`src/rtl/tube_host_master.sv`:
```
// rtl/tube_host_master.sv - host-side bus master generating phi2 cycles for a tube chip
//
// Turns single host register accesses into one full h_phi2 cycle on a
// 6502-style bus and sequences tube resets.
//
// Ports:
//   clock, reset_b          sole clock, asynchronous active-low reset
//   req_valid/req_ready     host access handshake; req_rnw/req_addr/req_wdata payload
//   host_rst_req            single-clock pulse asking for a tube reset
//   rsp_valid/rsp_rdata     one-clock completion pulse with read data
//   irq                     synchronised, inverted h_irq_b
//   h_phi2                  generated bus clock (low PHI2_LOW, high PHI2_HIGH clocks)
//   h_addr/h_cs_b/h_rdnw    bus address, chip select (active low), read/not-write
//   h_data_out/h_data_oe    write data and its output enable
//   h_data_in               bus data from the tube
//   h_rst_b                 tube reset, active low
//   h_irq_b                 tube interrupt, active low, asynchronous

module tube_host_master #(
    parameter int PHI2_LOW   = 12,
    parameter int PHI2_HIGH  = 12,
    parameter int RST_CYCLES = 4
) (
    input  logic       clock,
    input  logic       reset_b,
    input  logic       req_valid,
    output logic       req_ready,
    input  logic       req_rnw,
    input  logic [2:0] req_addr,
    input  logic [7:0] req_wdata,
    input  logic       host_rst_req,
    output logic       rsp_valid,
    output logic [7:0] rsp_rdata,
    output logic       irq,
    output logic       h_phi2,
    output logic [2:0] h_addr,
    output logic       h_cs_b,
    output logic       h_rdnw,
    output logic [7:0] h_data_out,
    output logic       h_data_oe,
    input  logic [7:0] h_data_in,
    output logic       h_rst_b,
    input  logic       h_irq_b
);

    localparam int         P       = PHI2_LOW + PHI2_HIGH;
    localparam logic [7:0] C_LAST  = 8'(P - 1);
    localparam logic [7:0] C_LOW   = 8'(PHI2_LOW);
    localparam logic [7:0] C_RLAST = 8'(RST_CYCLES - 1);

    typedef enum logic [1:0] {
        S_IDLE,
        S_PEND,
        S_ACTIVE,
        S_RESET
    } state_t;

    state_t     r_state;
    state_t     w_state_nx;
    logic       w_enter_rst;

    logic [7:0] r_cnt;
    logic [7:0] w_cnt_nx;
    logic       w_wrap;
    logic       w_accept;

    logic       r_phi2;
    logic [2:0] r_h_addr;
    logic       r_h_cs_b;
    logic       r_h_rdnw;
    logic       r_h_oe;
    logic       r_h_rst_b;
    logic       r_rsp_valid;
    logic [7:0] r_rsp_rdata;

    logic       r_req_rnw;
    logic [2:0] r_req_addr;
    logic [7:0] r_req_wdata;

    logic       r_rst_pend;
    logic [7:0] r_rcyc;
    logic       r_irq_s1;
    logic       r_irq_s2;

    // w_wrap marks the clock whose edge brings the counter back to 0;
    // every bus-cycle boundary decision is taken on that edge.
    assign w_wrap   = (r_cnt == C_LAST);
    assign w_cnt_nx = w_wrap ? 8'd0 : r_cnt + 8'd1;

    // A queued tube reset also blocks new requests, so nothing is accepted
    // only to be thrown away at the next boundary.
    assign req_ready = (r_state == S_IDLE) && r_h_rst_b && !host_rst_req && !r_rst_pend;
    assign w_accept  = req_valid && req_ready;

    always_comb begin
        w_state_nx  = r_state;
        w_enter_rst = 1'b0;
        case (r_state)
            S_IDLE: begin
                if (w_wrap && r_rst_pend) begin
                    w_state_nx  = S_RESET;
                    w_enter_rst = 1'b1;
                end else if (w_accept) begin
                    w_state_nx = S_PEND;
                end
            end
            S_PEND: begin
                if (w_wrap) begin
                    if (r_rst_pend) begin
                        w_state_nx  = S_RESET;
                        w_enter_rst = 1'b1;
                    end else begin
                        w_state_nx = S_ACTIVE;
                    end
                end
            end
            S_ACTIVE: begin
                if (w_wrap) begin
                    w_state_nx = S_IDLE;
                end
            end
            S_RESET: begin
                if (w_wrap && (r_rcyc == C_RLAST)) begin
                    w_state_nx = S_IDLE;
                end
            end
            default: w_state_nx = S_RESET;
        endcase
    end

    always_ff @(posedge clock or negedge reset_b) begin
        if (!reset_b) begin
            r_state <= S_RESET;
        end else begin
            r_state <= w_state_nx;
        end
    end

    always_ff @(posedge clock or negedge reset_b) begin
        if (!reset_b) begin
            r_cnt       <= 8'd0;
            r_phi2      <= 1'b0;
            r_h_addr    <= 3'd0;
            r_h_cs_b    <= 1'b1;
            r_h_rdnw    <= 1'b1;
            r_h_oe      <= 1'b0;
            r_h_rst_b   <= 1'b0;
            r_rsp_valid <= 1'b0;
            r_rsp_rdata <= 8'd0;
            r_req_rnw   <= 1'b1;
            r_req_addr  <= 3'd0;
            r_req_wdata <= 8'd0;
            r_rst_pend  <= 1'b0;
            r_rcyc      <= 8'd0;
        end else begin
            r_cnt  <= w_cnt_nx;
            // Registered from the next count so h_phi2 lines up with the counter value.
            r_phi2 <= (w_cnt_nx >= C_LOW);

            if (w_accept) begin
                r_req_rnw   <= req_rnw;
                r_req_addr  <= req_addr;
                r_req_wdata <= req_wdata;
            end

            r_h_cs_b <= (w_state_nx != S_ACTIVE);
            if ((r_state == S_PEND) && (w_state_nx == S_ACTIVE)) begin
                r_h_addr <= r_req_addr;
                r_h_rdnw <= r_req_rnw;
            end else if (w_state_nx != S_ACTIVE) begin
                r_h_rdnw <= 1'b1;
            end

            // Drive data only during the high half of the access cycle.
            r_h_oe <= (w_state_nx == S_ACTIVE) && !r_req_rnw && (w_cnt_nx >= C_LOW);

            r_rsp_valid <= (r_state == S_ACTIVE) && w_wrap;
            if ((r_state == S_ACTIVE) && w_wrap) begin
                r_rsp_rdata <= r_req_rnw ? h_data_in : 8'h00;
            end

            if (w_enter_rst) begin
                r_rst_pend <= 1'b0;
            end else if (host_rst_req) begin
                r_rst_pend <= 1'b1;
            end

            if (w_enter_rst) begin
                r_rcyc <= 8'd0;
            end else if ((r_state == S_RESET) && w_wrap) begin
                r_rcyc <= r_rcyc + 8'd1;
            end

            r_h_rst_b <= (w_state_nx != S_RESET);
        end
    end

    // Flops reset to the deasserted level so irq reads 0 during reset.
    always_ff @(posedge clock or negedge reset_b) begin
        if (!reset_b) begin
            r_irq_s1 <= 1'b1;
            r_irq_s2 <= 1'b1;
        end else begin
            r_irq_s1 <= h_irq_b;
            r_irq_s2 <= r_irq_s1;
        end
    end

    assign irq        = ~r_irq_s2;
    assign h_phi2     = r_phi2;
    assign h_addr     = r_h_addr;
    assign h_cs_b     = r_h_cs_b;
    assign h_rdnw     = r_h_rdnw;
    assign h_data_out = r_req_wdata;
    assign h_data_oe  = r_h_oe;
    assign h_rst_b    = r_h_rst_b;
    assign rsp_valid  = r_rsp_valid;
    assign rsp_rdata  = r_rsp_rdata;

endmodule

```
`config.mk`:
```
export PLATFORM = asap7
export DESIGN_NAME = tube_host_master
export DESIGN_NICKNAME = d
export VERILOG_FILES = /design/src/rtl/tube_host_master.sv
export SDC_FILE = /design/constraint.sdc
export NUM_CORES = 1
export LEC_CHECK = 0
export BUFFER_PORTS_ARGS = -buffer_cell BUFx2_ASAP7_75t_R
export CORE_MARGIN = 1.2
export CORE_UTILIZATION = 30
export CORNER = WC
export CTS_CLUSTER_DIAMETER = 5
export DETAILED_ROUTE_END_ITERATION = 8
export GPL_TIMING_DRIVEN = 1
export PLACE_DENSITY = 0.6
export SLEW_MARGIN = 15
export SYNTH_ARGS = -nofsm -noshare
export SYNTH_HDL_FRONTEND = slang
export SYNTH_SLANG_ARGS = --single-unit
```
`constraint.sdc`:
```
# times in ps, capacitances in fF
create_clock -name clock -period 590 [get_ports clock]
set_clock_uncertainty 5 [all_clocks]
set_input_delay 29.5 -clock clock [delete_from_list [all_inputs] [get_ports clock]]
set_output_delay 29.5 -clock clock [all_outputs]
set_load 2 [all_outputs]
```
==> impl_results.md <==
* Initial Util at 0.311
* Final Util at 0.428
* M4 Use GR at 0.0164
* Largest net degree at the start of global routing at 23
* Sequential share of the synthesized area at 0.564
* Placer Congestion at 0.563
* Mapped Cells at 220
* Commonest non-fill, non-tap cell in the layout: BUFx2
* Max frequency at 1940 MHz
* Global-route wire length before repair at 1070 um
* M2 usage at 0.105
* Routed len/inst at 1.44 um
* Peak supply drop at 1170 uV
* Worst Setup Slack, final at 75.1 ps
* Post-CTS Setup Inserts at 0
* Via count of the routed design at 2462
* Post-CTS sizing at 0
* Post-DP HPWL at 468 um
* Die area at 169 um2
* Most frequent cells in the layout: BUFx2 (114), DFFASRHQNx1 (50), TIEHIx1 (50)
* Vias in the first global route at 2347
* Multi-input gate area at 12.4 um2
* Most Used Layer, Global Route: M2
* Via/cell ratio at 5.40
* Hold crit path type: in2async
* Number of library cell types mapped by synthesis at 29
* Core area at 108 um2
* Clock Path Buffers at 2
* Gr ovfl total at 0
* Htree depth at 2
* Critical path type: reg2reg
* Critical Path RT at 646 ps
* Sink Count at 50
* Share of layout cells above drive strength 1 at 0.411
* Leak at 515 nW
* Seq cells post-synth at 50
* Overall power at 0.101 mW
* Drt first pass iters at 4
* Fillers at 570
* N_diodes at 0
* CP Launch Type: flip-flop
* Post-DRT Antenna Nets at 0
* RSZ-0062 raised after global routing: false
* Ys Warns at 1
* Placed Instances at 393
* PwrDens at 2180 nW/um2
* Syn-to-layout area delta at 37.6%
* Port-buffer cells at 51
* Worst rel slew slack at 0.521
* Initial DRC Count at 37
* CP Cell Sequence: OR3x2, OR5x2, OR5x1, XOR2x2, AND2x2
* Crit-path max cell delay at 136 ps
* Final setup violation count at 0
* Worst slack, placed at 84.7 ps
* Hold Fails Final Rpt at 0
* DRC viols at 0
* Slew @ Worst Pin at 153 ps
* Synthesized area per cell at 0.153 um2
* Total Routed Length at 657 um
* CTS clk-pin slew, worst paths at 68 ps
* Slowest cell on crit path: DFFASRHQNx1
* CTS hold repair buffers at 52
* Worst-path maximum fanout at 8
* Post-layout min period at 515 ps
* CP endpoint kind: flip-flop
* Fin. max-slew vios at 0
* CTS Buf Count at 5
* CTS tree: built
* Register cell area after layout at 19.0 um2
* # IOs at 52
* GRT Total Usage at 0.0475
* M3 track demand over resource at 0.0980
* Skew-Pair Late Insertion Delay at 85 ps
* Site row count at 38
* Root buf cell: BUFx2
* Setup TNS at 0 ps
* Critical path arrival at 571 ps
* Final nets at 404
* Fin cells at 456
* Die H at 13.0 um
* Synthesized area at 33.6 um2
* Die width at 13.0 um
* Final Cycle Share at 0.873
* Status: complete, no violations
* Max-cap viol count at 0
## flip-flops by register name, indices dropped and copies added (netlist names), 2 cells and up
register and count:
h_addr 3, h_data_out 8, r_cnt 8, r_rcyc 8
r_req_addr 3, r_state 2, rsp_rdata 8
## cells in the mapped netlist
master	count	share of area
INVx1	38	0.049
NOR3x1	1	0.0048
OA21x2	7	0.021
DFFASRHQNx1	50	0.56
BUFx2	5	0.011
XNOR2x2	1	0.0048
NOR2x1	10	0.026
OR4x2	2	0.0069
OR2x2	4	0.010
OR3x1	6	0.016
AO22x2	1	0.0043
OR4x1	3	0.0091
OR2x6	1	0.0052
OR5x2	1	0.0039
NAND2x1	10	0.026
OR3x2	1	0.0030
AND4x1	3	0.0091
BUFx6f	1	0.0043
AO21x1	26	0.068
AND5x1	2	0.0069
XOR2x2	8	0.038
OR2x4	1	0.0035
OR5x1	2	0.0069
TIEHIx1	1	0.0013
AND3x1	22	0.057
OA211x2	4	0.014
AND2x2	7	0.018
AND4x2	1	0.0035
OAI21x1	1	0.0035
## metal layers
layer,vias up,routed length (um),share of wire
M1,989,-,-
M2,1336,264,0.40
M3,102,319,0.49
M4,35,45,0.068
M5,0,27,0.041
M6,0,0,0
M7,-,0,0
## path summary, 6_finish.rpt
path                             start            end  slack, ps  cells after the start
hold / removal                 reset_b       r_irq_s2          2                      4
max in group asynchronous      reset_b  h_data_out[4]        441                      5
setup / recovery              r_cnt[0]      r_rcyc[4]         75                      5
hold reg to reg               r_irq_s1       r_irq_s2         60                      1
setup reg to reg              r_cnt[0]      r_rcyc[4]         75                      5
min in group clock         req_addr[2]  r_req_addr[2]          9                      4
## area by class of cell
class / instances / share of cell area
Timing Repair Buffer: 109 / 0.172
Tie cell: 50 / 0.0473
Clock buffer: 7 / 0.0161
Inverter: 38 / 0.0360
Multi-Input combinational cell: 125 / 0.269
Tap cell: 76 / 0.0479
Sequential cell: 50 / 0.410
Clock inverter: 1 / 0.00189
## through the flow
stage               instance area [um2]  hold WS (ps)
floorplan                          35.8         -18.3
global placement                   41.4          31.4
detailed placement                 41.4          32.1
CTS                                46.0         0.376
global route                       46.2          1.49
finish                             46.2          1.56
## worst max-delay path, delay by kind of cell (launching register included)
family	cells	cell delay, ps
and+or+nand+nor	4	297
xor gates and xnor gates	1	52
DFF	1	136
## power breakdown
group          switching (mW)  internal (mW)
registers           0.0000390         0.0479
logic                 0.00522        0.00491
clock network          0.0245         0.0176
## cells by family (layout without fill, tap and decap cells)
| group | Yosys count | in the layout | synth area share |
|---|---|---|---|
| and+or+nand+nor | 77 | 77 | 0.216 |
| xor gates and xnor gates | 9 | 9 | 0.0430 |
| other | 1 | 50 | 0.00130 |
| DFF | 50 | 50 | 0.564 |
| AOI/OAI and AO/OA | 39 | 39 | 0.111 |
| buffers and inverters | 44 | 155 | 0.0646 |
No activity file was read; power rests on OpenSTA's default activity.
